$ cat config.mk
export PLATFORM = ihp-sg13g2
export DESIGN_NAME = load_store_unit_flat
export DESIGN_NICKNAME = d
export VERILOG_FILES = /design/src/rtl/load_store_unit_if.sv /design/src/rtl/load_store_unit.sv /design/src/flat_wrapper.sv
export SDC_FILE = /design/constraint.sdc
export NUM_CORES = 1
export LEC_CHECK = 0
export BUFFER_PORTS_ARGS = -buffer_cell sg13g2_buf_2
export CORE_ASPECT_RATIO = 0.75
export CORE_UTILIZATION = 46
export DETAILED_ROUTE_END_ITERATION = 16
export PLACE_DENSITY_LB_ADDON = 0.15
export REMOVE_ABC_BUFFERS = 1
export SYNTH_ARGS = -nofsm -noshare
export SYNTH_HDL_FRONTEND = slang
export SYNTH_SLANG_ARGS = --single-unit
$ cat constraint.sdc
create_clock -name clk -period 3.6 [get_ports clk]
set_clock_uncertainty 0.1 [all_clocks]
set_input_delay 0.18 -clock clk [delete_from_list [all_inputs] [get_ports clk]]
set_output_delay 0.18 -clock clk [all_outputs]
set_load 0.01 [all_outputs]
$ cat src/rtl/load_store_unit_if.sv
// Request/response and data-memory signals of the load/store unit.
// A request transfers on a posedge where req_valid && req_ready; resp_valid is a one-cycle pulse with no backpressure.
interface load_store_unit_if;
   logic        req_valid;
   logic        req_ready;
   logic        req_we;
   logic [2:0]  req_funct3;
   logic [31:0] req_addr;
   logic [31:0] req_wdata;
   logic        resp_valid;
   logic [31:0] resp_rdata;
   logic        resp_err;
   logic [31:0] mem_addr;
   logic [31:0] mem_wd;
   logic        mem_memwrite;
   logic [31:0] mem_rd;

   // slave: the load/store unit itself
   modport slave (
      input  req_valid, req_we, req_funct3, req_addr, req_wdata, mem_rd,
      output req_ready, resp_valid, resp_rdata, resp_err, mem_addr, mem_wd, mem_memwrite
   );

   // master: the pipeline issuing requests together with the data memory
   modport master (
      output req_valid, req_we, req_funct3, req_addr, req_wdata, mem_rd,
      input  req_ready, resp_valid, resp_rdata, resp_err, mem_addr, mem_wd, mem_memwrite
   );
endinterface

$ cat src/rtl/load_store_unit.sv
// RV32I MEM-stage load/store unit: aligned loads with extension, sub-word stores by
// read-modify-write against a word-wide memory, error reporting without memory access.
module load_store_unit #(
   parameter int unsigned MEM_BYTES = 2048
) (
   input  logic              clk,
   input  logic              rst_n,
   load_store_unit_if.slave  bus,
   output logic [1:0]        dbg_state
);

   typedef enum logic [1:0] {
      IDLE   = 2'd0,
      ACCESS = 2'd1,
      WRITE  = 2'd2,
      RESP   = 2'd3
   } state_t;

   state_t      state, state_nxt;
   logic        we_q;
   logic [2:0]  f3_q;
   logic [1:0]  off_q;
   logic [31:0] wdata_q;
   logic [31:0] merged_q;
   logic [31:0] mem_addr_q;
   logic [31:0] rdata_q;
   logic        err_q;

   logic        accept;
   logic        req_err;
   logic        is_sw;
   logic [31:0] load_val;
   logic [31:0] merge_val;

   assign accept = bus.req_valid && (state == IDLE);
   assign is_sw  = we_q && (f3_q[1:0] == 2'b10);

   // Illegal encodings, stores with funct3[2] set, misalignment, and out-of-range.
   always_comb begin
      req_err = 1'b0;
      if (bus.req_funct3 == 3'b011 || bus.req_funct3 == 3'b110 || bus.req_funct3 == 3'b111)
         req_err = 1'b1;
      if (bus.req_we && bus.req_funct3[2])
         req_err = 1'b1;
      if (bus.req_funct3[1:0] == 2'b01 && bus.req_addr[0])
         req_err = 1'b1;
      if (bus.req_funct3[1:0] == 2'b10 && bus.req_addr[1:0] != 2'b00)
         req_err = 1'b1;
      if (bus.req_addr >= MEM_BYTES)
         req_err = 1'b1;
   end

   always_comb begin
      state_nxt = state;
      case (state)
         IDLE:    if (accept) state_nxt = req_err ? RESP : ACCESS;
         ACCESS:  state_nxt = (!we_q || is_sw) ? RESP : WRITE;
         WRITE:   state_nxt = RESP;
         RESP:    state_nxt = IDLE;
         default: state_nxt = IDLE;
      endcase
   end

   always_ff @(posedge clk or negedge rst_n) begin
      if (!rst_n) state <= IDLE;
      else        state <= state_nxt;
   end

   always_comb begin
      logic [7:0]  b;
      logic [15:0] h;
      b = 8'h00;
      case (off_q)
         2'd0: b = bus.mem_rd[7:0];
         2'd1: b = bus.mem_rd[15:8];
         2'd2: b = bus.mem_rd[23:16];
         2'd3: b = bus.mem_rd[31:24];
         default: b = 8'h00;
      endcase
      h = off_q[1] ? bus.mem_rd[31:16] : bus.mem_rd[15:0];
      case (f3_q)
         3'b000:  load_val = {{24{b[7]}}, b};
         3'b001:  load_val = {{16{h[15]}}, h};
         3'b100:  load_val = {24'h0, b};
         3'b101:  load_val = {16'h0, h};
         default: load_val = bus.mem_rd;
      endcase
   end

   // Replace only the addressed lane; the rest of the word comes back from memory unchanged.
   always_comb begin
      merge_val = bus.mem_rd;
      if (f3_q[0]) begin
         if (off_q[1]) merge_val[31:16] = wdata_q[15:0];
         else          merge_val[15:0]  = wdata_q[15:0];
      end else begin
         case (off_q)
            2'd0: merge_val[7:0]   = wdata_q[7:0];
            2'd1: merge_val[15:8]  = wdata_q[7:0];
            2'd2: merge_val[23:16] = wdata_q[7:0];
            2'd3: merge_val[31:24] = wdata_q[7:0];
            default: merge_val = bus.mem_rd;
         endcase
      end
   end

   // Response registers change only on the edge entering RESP, so they hold elsewhere.
   always_ff @(posedge clk or negedge rst_n) begin
      if (!rst_n) begin
         we_q       <= 1'b0;
         f3_q       <= 3'b000;
         off_q      <= 2'b00;
         wdata_q    <= 32'h0;
         merged_q   <= 32'h0;
         mem_addr_q <= 32'h0;
         rdata_q    <= 32'h0;
         err_q      <= 1'b0;
      end else begin
         case (state)
            IDLE: begin
               if (accept) begin
                  we_q       <= bus.req_we;
                  f3_q       <= bus.req_funct3;
                  off_q      <= bus.req_addr[1:0];
                  wdata_q    <= bus.req_wdata;
                  mem_addr_q <= {bus.req_addr[31:2], 2'b00};
                  if (req_err) begin
                     rdata_q <= 32'h0;
                     err_q   <= 1'b1;
                  end
               end
            end
            ACCESS: begin
               if (!we_q) begin
                  rdata_q <= load_val;
                  err_q   <= 1'b0;
               end else if (is_sw) begin
                  rdata_q <= 32'h0;
                  err_q   <= 1'b0;
               end else begin
                  merged_q <= merge_val;
               end
            end
            WRITE: begin
               rdata_q <= 32'h0;
               err_q   <= 1'b0;
            end
            default: ;
         endcase
      end
   end

   assign bus.req_ready    = (state == IDLE);
   assign bus.resp_valid   = (state == RESP);
   assign bus.resp_rdata   = rdata_q;
   assign bus.resp_err     = err_q;
   assign bus.mem_addr     = mem_addr_q;
   assign bus.mem_memwrite = (state == ACCESS && is_sw) || (state == WRITE);
   assign bus.mem_wd       = (state == ACCESS && is_sw) ? wdata_q :
                             (state == WRITE)           ? merged_q : 32'h0;
   assign dbg_state        = state;

endmodule

$ cat src/flat_wrapper.sv
// flat-port wrapper written by rule: the top's interface ports become plain ports
module load_store_unit_flat 
#(
   parameter int unsigned MEM_BYTES = 2048
)
  (clk, rst_n, dbg_state, bus_req_valid, bus_req_we, bus_req_funct3, bus_req_addr, bus_req_wdata, bus_mem_rd, bus_req_ready, bus_resp_valid, bus_resp_rdata, bus_resp_err, bus_mem_addr, bus_mem_wd, bus_mem_memwrite);
  load_store_unit_if bus_i ();
  input  logic clk;
  input  logic rst_n;
  output logic [1:0] dbg_state;
  input wire logic [$bits(bus_i.req_valid)-1:0] bus_req_valid;
  input wire logic [$bits(bus_i.req_we)-1:0] bus_req_we;
  input wire logic [$bits(bus_i.req_funct3)-1:0] bus_req_funct3;
  input wire logic [$bits(bus_i.req_addr)-1:0] bus_req_addr;
  input wire logic [$bits(bus_i.req_wdata)-1:0] bus_req_wdata;
  input wire logic [$bits(bus_i.mem_rd)-1:0] bus_mem_rd;
  output wire logic [$bits(bus_i.req_ready)-1:0] bus_req_ready;
  output wire logic [$bits(bus_i.resp_valid)-1:0] bus_resp_valid;
  output wire logic [$bits(bus_i.resp_rdata)-1:0] bus_resp_rdata;
  output wire logic [$bits(bus_i.resp_err)-1:0] bus_resp_err;
  output wire logic [$bits(bus_i.mem_addr)-1:0] bus_mem_addr;
  output wire logic [$bits(bus_i.mem_wd)-1:0] bus_mem_wd;
  output wire logic [$bits(bus_i.mem_memwrite)-1:0] bus_mem_memwrite;
  assign bus_i.req_valid = bus_req_valid;
  assign bus_i.req_we = bus_req_we;
  assign bus_i.req_funct3 = bus_req_funct3;
  assign bus_i.req_addr = bus_req_addr;
  assign bus_i.req_wdata = bus_req_wdata;
  assign bus_i.mem_rd = bus_mem_rd;
  assign bus_req_ready = bus_i.req_ready;
  assign bus_resp_valid = bus_i.resp_valid;
  assign bus_resp_rdata = bus_i.resp_rdata;
  assign bus_resp_err = bus_i.resp_err;
  assign bus_mem_addr = bus_i.mem_addr;
  assign bus_mem_wd = bus_i.mem_wd;
  assign bus_mem_memwrite = bus_i.mem_memwrite;
  load_store_unit #(.MEM_BYTES(MEM_BYTES)) u_core (.clk(clk), .rst_n(rst_n), .bus(bus_i), .dbg_state(dbg_state));
endmodule
; Word-level counts from Yosys, hierarchy flattened
; Cells that the tools add are included.
[totals]
regBits = 135
inputBits = 103
output_inout_bits = 102
wordCells = 79
[op_classes]
magnitude_cmp = 1
eq_ne = 18
mux = 31
n_bitwise = 1
reduce_logical = 19
[ops]
columns = operator, count
row1 = $mux 32, 7
row2 = $pmux 32 s4, 1
row3 = $pmux 32 s3, 1
row4 = $mux 16, 3
row5 = $ge 32x12->1 const B, 1
row6 = $mux 8, 4
row7 = $pmux 8 s4, 1
row8 = $eq 2x2->1 const B, 6
row9 = $eq 3x3->1 const B, 4
row10 = $mux 1, 10
row11 = $pmux 2 s4, 1
row12 = $eq 2x1->1 const B, 3
row13 = $logic_and 1x1->1, 6
row14 = $logic_not 2->1, 2
row15 = $logic_or 1x1->1, 4
row16 = $mux 2, 2
row17 = $ne 2x1->1 const B, 2
row18 = $reduce_and 4->1, 1
row19 = $eq 3x1->1 const B, 1
row20 = $eq 3x2->1 const B, 1
row21 = $logic_not 3->1, 1
row22 = $ne 3x3->1 const B, 1
row23 = $pmux 1 s3, 1
row24 = $reduce_and 3->1, 1
row25 = other kinds (5), 5

; Longest topological paths before layout
; Gate-level depths: netlist (run 1).
[logic_depth]
depth_word = 11
mapped_depth = 8
mapped_depth_nobuf = 5

; Worst setup path after synthesis (run 1)
; Ideal clock, no wire load.
[synth_timing]
path_kind = register to register
startpoint = register u_core.state[0] (netlist: u_core.dbg_state[0])
endpoint = register u_core.rdata_q[12] (netlist: u_core.bus.resp_rdata[12])
setup_ps = 126
arrival_ps = 1066
required_time_ps = 3374
setup_slack_ps = 2308
path_stages_with_launch = 9
path_buffers = 3
period_less_slack_ps = 1292
path_cell_list = dfrbpq_1 -> buf_16 -> nor4_2 -> nand4_1 -> or3_2 -> and2_2 -> buf_8 -> buf_16 -> o21ai_1
[synth_via]
elab_chain_len = 4
word_cells_on_any_way = 10
cone_classes = 5 x eq/ne / 1 x mux / 4 x reduce/logical
[synth_lines]
columns = element, line_no
row1 = "start, declared", load_store_unit.sv:19  ; state_t state, state_nxt;
row2 = "start signal, assigned", load_store_unit.sv:66  ; else state <= state_nxt;
row3 = $logic_not 2->1, "load_store_unit.sv:35, load_store_unit.sv:119"
row4 = $logic_and 1x1->1, load_store_unit.sv:35  ; assign accept = bus.req_valid && (state == IDLE);
row5 = $ne 2x1->1 (no source line), --
row6 = $reduce_and 4->1 (no source line), --
row7 = "end signal, assigned", load_store_unit.sv:135  ; rdata_q <= load_val;
row8 = "end, declared", load_store_unit.sv:26  ; logic [31:0] rdata_q;
; Several ways; a longest one is shown, not always the timed one.
; A chain may end at the register's enable or synchronous reset.

; Worst setup path after layout (run 1)
[layout_timing]
startpoint = register u_core.state[1] (netlist: u_core.dbg_state[1])
endpoint = output port bus_mem_wd[20]
[layout_via]
elab_chain_len = 3
word_cells_on_any_way = 5
cone_classes = 2 x eq/ne / 2 x mux / 1 x reduce/logical
[layout_lines]
columns = element, line_no
row1 = $eq 2x2->1 / $eq 2x1->1 (equally long branches), "load_store_unit.sv:160, load_store_unit.sv:159"
row2 = $mux 32 / $logic_and 1x1->1 (equally long branches), "load_store_unit.sv:160, load_store_unit.sv:159"
row3 = $mux 32 *, load_store_unit.sv:159  ; assign bus.mem_wd = (state == ACCESS && is_sw) ? wdata_q :
row4 = "end, declared", flat_wrapper.sv:22  ; output wire logic [$bits(bus_i.mem_wd)-1:0] bus_mem_wd;
; Mark *: on every way between the ends. The rest lies on a longest branch, timed or not.

==> metrics.cfg, run 1 <==
[run_status]
status=finished, violations left
violations=max-fanout violations

[sta]
finalMaxSlewViolations=0
tightest_slew_ns=0.380
fin_crit_ns=2.16
fmax_mhz=462
drv_fanout=1
hold_violations=0
rsz0062_at_grt=false
slew_headroom_pct=84.8
final.setup.tns_ns=0
setup_violations=0
whs_ns=0.0299
post-route-period-util_pct=60.1

[clocking]
postCtsResizedCells=0
cts_buffers=49
clockBufferDepth=3
path_clk_slew_ns=0.02
cts_tree=done
clkSinkCount=135
h-tree-depth=5
cts-root-buf=buf_8
clk_latency_ns=0.38

[place]
port_buffers=202
gp_congestion=0.555
place_inst=873
hpwl_mm=24.1

[synthesis]
syn_avg_cell_area_sq_um=19.4
ys_warn_count=1
synthesis.area_sq_um=12500
ys_seq_area_share_pct=52.7
synth.distinct_cells=33
synth-seq-cells=135
synth_cells=647

[critical_path]
reg2reg_to=u_core.merged_q[2]
crit_path_end=bus_mem_wd[20]
r2r_cells=6
cp_common_cell=buf_1
max_stage_delay_ns=0.37
worst-path-max-fanout=8
crit_cells=7
rrSetupSlack_ns=1.78
cp_data_arrival_time_ns=1.88
crit_required_ns=3.32
cpLargestDelayFamily=buffers and inverters
r2r-start=u_core.dbg_state[0]
setup.worst_path.class=flop to output pin
critPathLaunch=u_core.dbg_state[1]
crit_chain=nor2b_1 > buf_1 > buf_1 > buf_1 > a22oi_1 > inv_1 > buf_2
cp.buffers_inverters=5
slowest_stage=nor2b_1
startpoint_type=flop
cp-end-kind=output pin

[layout]
area_delta_synth_final_pct=36.4
drive_above_1_share_pct=26.4
instances_no_fill=1008
fillers=1261
nNetsFinal=1106
num_antenna_cells=0
regArea_sq_um=6610
multiInputGateArea_sq_um=4840
layout_commonest_cell=buf_2
layout_common_cells=202 x buf_2, 135 x dfrbpq_1, 126 x mux2_1

[floorplan]
die_w_um=226
num_rows=37
die_area_sq_um=40200
num_tap_cells=0
coreArea_sq_um=26600
io_pins=205
die_h_um=178
initial_core_util_pct=47.2

[routing]
metal4_length_mm=1.08
drtIter0Drc=392
drt_wl_total_mm=32.1
wl_per_cell_um=31.9
drc_errors=0
top_layer=Metal4
metal2_length_mm=16.5
metal3WireLength_mm=14.5
ant_nets=0
dr_total_vias=6194
via_per_inst=6.14
first_pass_iters=5

[pwr]
p_leak_nw=748
ir_drop_mv=6.98
p_per_area_nw_per_um2=437

[run]
max-cap-violations=0

[grt]
grt_pass1_wl_mm=47.3
grt_pass1_vias=6404
grt_max_degree=17
grt_antenna_before_repair=0
grt_usage_pct=10.4
grt-ovfl-total=0

[worst_hold_path]
min_path_type=input port to flop

==> layout make-up <==
class | count | area share (%)
clock inverter | 7 | 0.223
tie | 2 | 0.0848
inverter | 77 | 2.47
multi-input combinational | 380 | 28.3
sequential | 135 | 38.6
timing repair buffer | 358 | 21.5
clock buffer | 49 | 8.79
==> synth_stat cells <==
library cell   instances  area (sq um)
dfrbpq_1             135          6610
mux2_1               126          2290
o21ai_1              103           934
inv_1                 75           408
a22oi_1               72           781
buf_2                 21           191
buf_1                 19           138
nand2_1               12          87.1
a21o_1                 9           114
nor2b_1                9          81.6
a21oi_1                8          72.6
nand3b_1               8           102
buf_4                  6          87.1
buf_8                  4          94.3
nand4_1                4          43.5
a21oi_2                3          43.5
and2_1                 3          27.2
buf_16                 3           136
nor2_1                 3          21.8
nor2_2                 3          32.7
nor3_1                 3          27.2
nor4_2                 3          65.3
inv_2                  2          14.5
nand2b_1               2          18.1
nand3_1                2          18.1
nor4_1                 2          21.8
and2_2                 1          10.9
dlygate4sd1_1          1          14.5
nand2_2                1          10.9
nor2b_2                1          12.7
or2_1                  1          9.07
or3_2                  1          14.5
tielo                  1          7.26
==> worst min path at each step <==
| stage | slack, ns | startpoint | cells past startpoint | endpoint |
|---|---|---|---|---|
| CTS | 0.003 | bus_mem_rd[0] | 3 | u_core.merged_q[0] |
| finish | 0.03 | bus_mem_rd[21] | 3 | u_core.merged_q[21] |
| global route | 0.008 | bus_mem_rd[21] | 3 | u_core.merged_q[21] |
| floorplan | 0.18 | rst_n | 0 | u_core.bus.mem_addr[10] |
| detailed placement | 0.19 | u_core.bus.resp_rdata[18] | 2 | u_core.bus.resp_rdata[18] |
| global placement | 0.20 | u_core.bus.resp_rdata[14] | 2 | u_core.bus.resp_rdata[14] |
==> through the flow <==
step	setup WS, ns	area, sq um	power, mW	utilization, %
after global routing	1.27	17100	7.85	64.4
after floorplan	1.16	11900	4.67	-
after detailed placement	1.73	14300	5.55	53.7
after global placement	1.76	14300	5.49	53.7
after CTS	1.43	17000	7.50	64.0
final	1.44	17100	7.49	64.4
==> cell families after synthesis <==
kind of cell	synth area share, %
other cells	0.0579
buf+inv	8.64
compound gates	15.5
flops	52.7
simple gates	4.82
mux	18.2
==> routing by layer <==
layer	vias up	GRT usage, %
Metal4	0	0
Metal2	2910	25.8
Metal1	3106	-
Metal5	-	0
Metal3	178	16.9
==> report_power, final <==
group	switching [mW]	total (mW)	internal (mW)
Clock	0.552	1.87	1.32
Sequential	0.337	3.39	3.05
Combinational	1.12	2.22	1.10
==> flip-flops by register name (all words and copies together) (netlist names) <==
register,count
u_core.bus.mem_addr,30
u_core.bus.resp_rdata,32
u_core.bus.resp_err,1
u_core.dbg_state,2
u_core.merged_q,32
u_core.we_q,1
u_core.wdata_q,32
u_core.off_q,2
u_core.f3_q,3
==> worst min-delay path: stages <==
cell and delay (ns):
buf_2 0.07, mux2_1 0.10, mux2_1 0.09
==> what timing repair did <==
item                                   CTS  global route
endpoints found under the hold margin   76             8
hold buffers                            73             6
setup endpoints to repair                0             0
setup buffers                            0             0
Power figures use the tool's default switching activity.
==> run 2, diff against run 1 <==
--- a/config.mk
+++ b/config.mk
@@ -5,6 +5,7 @@
 export SDC_FILE = /design/constraint.sdc
 export NUM_CORES = 1
 export LEC_CHECK = 0
+export ABC_AREA = 1
 export BUFFER_PORTS_ARGS = -buffer_cell sg13g2_buf_2
 export CORE_ASPECT_RATIO = 0.75
 export CORE_UTILIZATION = 46
==> constraint.sdc (replaced) <==
create_clock -name clk -period 1.85 [get_ports clk]
set_clock_uncertainty 0.1 [all_clocks]
set_input_delay 0.0925 -clock clk [delete_from_list [all_inputs] [get_ports clk]]
set_output_delay 0.0925 -clock clk [all_outputs]
set_load 0.01 [all_outputs]
==> run 2 against run 1 <==
Compared with the run above:
- the run still ends with max-fanout violations unresolved
- register-to-register slack worse by 1.6 ns
- via count is 21% higher
- count of clock-buffer cells in the layout is the same
- synthesized area up 6.2%
- non-clock buffer count rose by 61
- critical path type is now flop to flop
- critical endpoint is now u_core.bus.resp_rdata[6]
- combinational power increased by 110%
- largest power group unchanged
==> metrics.cfg, run 2 <==
[clocking]
h-tree-depth=5  ; unchanged
cts-root-buf=buf_8
path_clk_slew_ns=0.03  ; about the same
clk_latency_ns=0.37  ; about the same
clkSinkCount=135  ; unchanged
clockBufferDepth=3  ; unchanged
cts_buffers=49  ; unchanged
cts_tree=done

[floorplan]
die_area_sq_um=42200  ; +5.1%
coreArea_sq_um=28100  ; +5.8%
io_pins=205  ; unchanged
die_w_um=232  ; +2.6%
initial_core_util_pct=47.4  ; +0.18 points
num_rows=38  ; +2.7%
num_tap_cells=0  ; unchanged
die_h_um=182  ; +2.5%

[layout]
area_delta_synth_final_pct=40.2
nNetsFinal=1421  ; +28%
drive_above_1_share_pct=21.5  ; -4.8 points
layout_common_cells=214 x nand2_1, 211 x buf_2, 133 x dfrbpq_1
layout_commonest_cell=nand2_1
fin_util_pct=66.4  ; +2.0 points
num_antenna_cells=0  ; unchanged
final_cell_area_sq_um=18700  ; +9.1%
fillers=1403  ; +11%
instances_no_fill=1323  ; +31%

[sta]
final.setup.tns_ns=0  ; unchanged
fin_crit_ns=1.71
tightest_slew_ns=0.466  ; +0.0857 ns
finalMaxSlewViolations=0  ; unchanged
setup_violations=0  ; unchanged
slew_headroom_pct=81.4  ; -3.4 points
fmax_mhz=585
drv_fanout=1  ; unchanged
post-route-period-util_pct=92.4
hold_violations=0  ; unchanged
rsz0062_at_grt=false

[grt]
grt_pass1_vias=7779  ; +21%
grt_max_degree=17  ; unchanged
grt_usage_pct=10.9  ; +0.53 points
grt_pass1_wl_mm=53.6  ; +13%
grt_antenna_before_repair=0  ; unchanged
grt-ovfl-total=0  ; unchanged

[synthesis]
synth_top_cell_by_area=dfrbpq_1
ys_seq_area_share_pct=49.6  ; -3.1 points
synth.distinct_cells=24  ; -27%
synthTopCellsByCount=214 x nand2_1, 135 x dfrbpq_1, 99 x inv_1
syn_avg_cell_area_sq_um=14.6  ; -24%
synthTopCellsByArea=dfrbpq_1 50%, nand2_1 12%, o21ai_1 5.9%
synth_cells=910  ; +41%
ys_warn_count=1  ; unchanged
synth_top_area_share_pct=49.6  ; -3.1 points
ys.flop_type=dfrbpq_1
yosysMostFrequentCell=nand2_1
synthesis.area_sq_um=13300  ; +6.2%
synth-seq-cells=135  ; unchanged

[run_status]
status=finished, violations left
violations=max-fanout violations

[place]
place_inst=1161  ; +33%
placed_cell_area_sq_um=15400  ; +7.9%
hpwl_mm=26.4  ; +9.4%
gp_congestion=0.534  ; -3.7%
port_buffers=202  ; unchanged

[critical_path]
cp_data_arrival_time_ns=1.85  ; -0.03 ns
crit_required_ns=2.00  ; -1.32 ns
worst-path-max-fanout=8  ; unchanged
max_stage_delay_ns=0.37  ; about the same
slowest_stage=dlygate4sd3_1
startpoint_type=flop
cp-end-kind=flop
setup.worst_path.class=flop to flop
cp_common_cell=nand2_1
crit_chain=buf_1 > buf_1 > nand2_1 > o21ai_1 > nand2_1 > o21ai_1 > nand2_1 > nand3_1 > dlygate4sd3_1 > nand2_1

[pwr]
p_sw_mw=4.28  ; +110%
seq_power_share_pct=42.5  ; -2.8 points
swShare_pct=29.6  ; +2.7 points
pwr-share-clk_pct=25.3  ; +0.3 points
p_leak_nw=742  ; -0.77%
p_per_area_nw_per_um2=775  ; +77%
comb_power_share_pct=32.2  ; +2.5 points
p_int_mw=10.2  ; +86%
ir_drop_mv=15.2  ; +120%

[routing]
top_layer=Metal4
drc_errors=0  ; unchanged
drt_wl_total_mm=35.1  ; +9.1%
via_per_inst=5.64  ; -8.2%
drtIter0Drc=369  ; -5.9%
ant_nets=0  ; unchanged
metal3WireLength_mm=15.5  ; +6.8%
metal2_length_mm=18.8  ; +13%
first_pass_iters=5  ; unchanged
metal4_length_um=793  ; -26%
dr_total_vias=7465  ; +21%
wl_per_cell_um=26.5  ; -17%

[worst_hold_path]
min_path_type=input port to asynchronous set/reset pin

[run]
max-cap-violations=0  ; unchanged

==> run 2: cell families after synthesis <==
family	count (synthesis)	synth area share [%]
AOI/OAI and AO/OA	208	15.4
buffers and inverters	168	9.03
DFF	135	49.6
muxes	33	4.49
other	1	0.0545
and+or+nand+nor	365	21.4
==> run 2: area by class of cell <==
cell class	count	area, sq um	share of cell area, %
sequential	135	6620	35.4
timing repair buffer	419	4410	23.6
multi-input combinational	606	5500	29.5
clock buffer	49	1500	8.05
inverter	105	593	3.18
clock inverter	7	38.1	0.204
tie	2	14.5	0.0777
==> run 2: per-stage QoR <==
stage,hold WS (ns),power (mW),setup slack [ns]
global route,0.0645,15.3,0.0114
finish,0.0714,14.5,0.141
floorplan,0.0895,8.70,-0.675
global placement,0.171,10.6,0.417
CTS,0.0586,14.5,0.0187
detailed placement,0.172,10.6,0.370
==> run 2: what timing repair did <==
item	4_1_cts	5_1_grt
endpoints found under the hold margin	131	0
resized for setup	0	4
setup endpoints to repair	0	20
setup buffers	0	2
hold buffers	104	0
==> run 2: power by group through the flow <==
| stage | Sequential, mW | Combinational (mW) | Clock, mW |
|---|---|---|---|
| 4_1_cts | 6.15 | 4.63 | 3.68 |
| 2_1_floorplan | 6.32 | 2.38 | 0 |
| 3_5_place_dp | 6.17 | 4.44 | 0 |
| 3_3_place_gp | 6.17 | 4.39 | 0 |
| 5_1_grt | 6.26 | 5.16 | 3.83 |
| 6_report | 6.15 | 4.66 | 3.66 |
==> run 2: worst max-delay path: cells and delay by family, from the launching register on <==
family / cells / cell delay [ns]
flops: 1 / 0.25
simple gates: 5 / 0.36
buf+inv: 3 / 0.73
compound gates: 2 / 0.14
==> run 2: final timing paths <==
kind                                           from                  endpoint  slack [ns]  depth (start not counted)
setup / recovery                    u_core.off_q[1]  u_core.bus.resp_rdata[6]        0.14                         10
hold / removal                                rst_n       u_core.merged_q[12]        0.07                          2
setup reg to reg                    u_core.off_q[1]  u_core.bus.resp_rdata[6]        0.14                         10
hold reg to reg            u_core.bus.resp_rdata[5]  u_core.bus.resp_rdata[5]        0.18                          2
max in group asynchronous                     rst_n   u_core.bus.mem_addr[15]        1.17                          3
min in group clk                   bus_req_wdata[9]         u_core.wdata_q[9]        0.17                          4
==> run 2: routing by layer <==
layer   GRT usage (%)  vias to the layer above
Metal5              0                        -
Metal4          0.114                        0
Metal3           17.6                      121
Metal2           27.0                     3428
Metal1              -                     3916
==> run 3, diff against run 2 <==
--- a/config.mk
+++ b/config.mk
@@ -10,7 +10,7 @@
 export CORE_ASPECT_RATIO = 0.75
 export CORE_UTILIZATION = 46
 export DETAILED_ROUTE_END_ITERATION = 16
-export PLACE_DENSITY_LB_ADDON = 0.15
+export PLACE_DENSITY = 0.73
 export REMOVE_ABC_BUFFERS = 1
 export SYNTH_ARGS = -nofsm -noshare
 export SYNTH_HDL_FRONTEND = slang
==> run 3 against run 2 <==
Compared with the run above:
- largest power group unchanged
- maximum frequency increased by 0.20%
- worst setup slack improved by 0.0035 ns
- routed wire length increased by 3.4%
- final area increased by 0.16%
- die area unchanged
- critical path depth decreased by 3
- first-iteration DRC count increased by 58%
- critical endpoint is now u_core.bus.resp_rdata[3]
- the flow still finishes with violations (max-fanout violations)
- largest cell class unchanged
- register-to-register slack about the same
- sequential cell count unchanged
==> metrics.cfg, run 3 (synthesis results as in run 2) <==
[sta]
slew_headroom_pct=83.0  ; +1.6 points
drv_fanout=1  ; unchanged
fmax_mhz=586  ; +0.20%
tightest_slew_ns=0.426  ; -0.0402 ns
setup_violations=0  ; unchanged
hold_violations=0  ; unchanged
finalMaxSlewViolations=0  ; unchanged
post-route-period-util_pct=92.2  ; -0.19 points
final.setup.tns_ns=0  ; unchanged
worst_slack_ns=0.144  ; +0.00346 ns
fin_crit_ns=1.71  ; -0.00346 ns
rsz0062_at_grt=false

[routing]
via_per_inst=5.85  ; +3.8%
dr_total_vias=7781  ; +4.2%
first_pass_iters=7  ; +2
drt_wl_total_mm=36.3  ; +3.4%
ant_nets=0  ; unchanged
wl_per_cell_um=27.3  ; +3.0%
drc_errors=0  ; unchanged
drtIter0Drc=583  ; +58%

[clocking]
clk_latency_ns=0.37  ; about the same
cts_tree=done
h-tree-depth=5  ; unchanged
path_clk_slew_ns=0.02  ; about the same
clkSinkCount=135  ; unchanged
clockBufferDepth=3  ; unchanged
cts_buffers=49  ; unchanged
cts_setup_buffers=0  ; unchanged
cts-root-buf=buf_8

[place]
port_buffers=202  ; unchanged
dpl_worst_slack_ns=0.344  ; -0.0263 ns
hpwl_mm=26.9  ; +2.0%
placed_cell_area_sq_um=15500  ; +0.52%
gp_congestion=0.539  ; +0.90%

[layout]
fillers=1373  ; -2.1%
layout_commonest_cell=buf_2
area_delta_synth_final_pct=40.4
layout_common_cells=215 x buf_2, 214 x nand2_1, 133 x dfrbpq_1
drive_above_1_share_pct=21.8  ; +0.28 points
final_cell_area_sq_um=18700  ; +0.16%
fin_util_pct=66.5  ; +0.11 points
nNetsFinal=1427  ; +0.42%
num_antenna_cells=0  ; unchanged

[grt]
grt_max_degree=17  ; unchanged
grt_usage_pct=11.3  ; +0.38 points
grt_pass1_wl_mm=55.5  ; +3.5%
grt-ovfl-total=0  ; unchanged
grt_pass1_vias=7940  ; +2.1%
grt_antenna_before_repair=0  ; unchanged

[floorplan]
die_h_um=182  ; unchanged
die_w_um=232  ; unchanged
num_tap_cells=0  ; unchanged
num_rows=38  ; unchanged
io_pins=205  ; unchanged
coreArea_sq_um=28100  ; unchanged
initial_core_util_pct=47.4  ; unchanged
die_area_sq_um=42200  ; unchanged

[run_status]
status=finished, violations left
violations=max-fanout violations

[pwr]
p_leak_nw=746  ; +0.44%
total_power_mw=14.5  ; +0.57%
pwr-share-clk_pct=25.0  ; -0.3 points
comb_power_share_pct=32.5  ; +0.3 points
ir_drop_mv=33.3  ; +120%
swShare_pct=30.0  ; +0.46 points
seq_power_share_pct=42.5  ; about the same
p_int_mw=10.2  ; about the same
p_per_area_nw_per_um2=778  ; +0.40%
p_sw_mw=4.37  ; +2.1%

[critical_path]
setup.worst_path.class=flop to flop
r2r-start=u_core.dbg_state[1]
rrSetupSlack_ns=0.14  ; about the same
startpoint_type=flop
crit_required_ns=2.00  ; about the same
reg2reg_to=u_core.bus.resp_rdata[3]
cp-end-kind=flop
r2r_cells=7  ; -3
worst-path-max-fanout=8  ; unchanged
cp_data_arrival_time_ns=1.86  ; about the same

[worst_hold_path]
min_path_type=input port to asynchronous set/reset pin

[run]
max-cap-violations=0  ; unchanged

-- run 3: power by group through the flow --
stage / Clock (mW) / Combinational [mW] / Sequential [mW]
after floorplan: 0 / 2.38 / 6.32
after global placement: 0 / 4.38 / 6.18
after detailed placement: 0 / 4.50 / 6.20
after CTS: 3.67 / 4.66 / 6.18
after global routing: 3.82 / 5.24 / 6.28
final: 3.64 / 4.73 / 6.18
-- run 3: through the flow --
stage,cells,hold WS [ns]
detailed placement,1171,0.174
CTS,1329,0.0149
floorplan,848,0.0895
finish,1329,0.0374
global placement,1171,0.169
global route,1329,0.0346
-- run 3: critical path, cell delays in order (launching register included) --
cell and delay (ns):
dfrbpq_1 0.21, inv_2 0.06, nand2_1 0.07, nor2_1 0.34, buf_1 0.24, nand3_1 0.12
dlygate4sd3_1 0.41, nand2_1 0.04
-- run 3: area by class of cell --
cell class / instances / area, sq um / area share, %
Sequential cell: 135 / 6620 / 35.4
Multi-Input combinational cell: 606 / 5500 / 29.4
Timing Repair Buffer: 425 / 4440 / 23.7
Clock buffer: 49 / 1500 / 8.04
Inverter: 105 / 593 / 3.17
Clock inverter: 7 / 38.1 / 0.204
Tie cell: 2 / 14.5 / 0.0776
-- run 3: how the worst max path moves through the flow --
stage                             start                        end  slack [ns]  depth (start not counted)
floorplan           u_core.dbg_state[0]    u_core.bus.mem_addr[12]       -0.68                          3
global placement    u_core.dbg_state[0]  u_core.bus.resp_rdata[28]        0.37                         10
detailed placement  u_core.dbg_state[0]  u_core.bus.resp_rdata[17]        0.34                         10
CTS                 u_core.dbg_state[0]             bus_mem_wd[27]        0.04                          9
global route        u_core.dbg_state[0]             bus_mem_wd[27]       0.006                          9
finish              u_core.dbg_state[1]   u_core.bus.resp_rdata[3]        0.14                          7
-- run 3: routing by layer --
layer,track usage (%),wire length [um],vias up,share of wire (%)
Metal1,-,-,3927,-
Metal2,27.5,18000,3551,50
Metal3,18.4,16600,291,46
Metal4,0.260,1660,12,4.6
Metal5,0.0488,67,-,0.18
-- run 3: repair_timing --
action / in CTS / in global routing
gates resized for setup: 0 / 4
hold buffers: 102 / 0
endpoints found under the setup margin: 0 / 9
hold endpoints to repair: 129 / 0
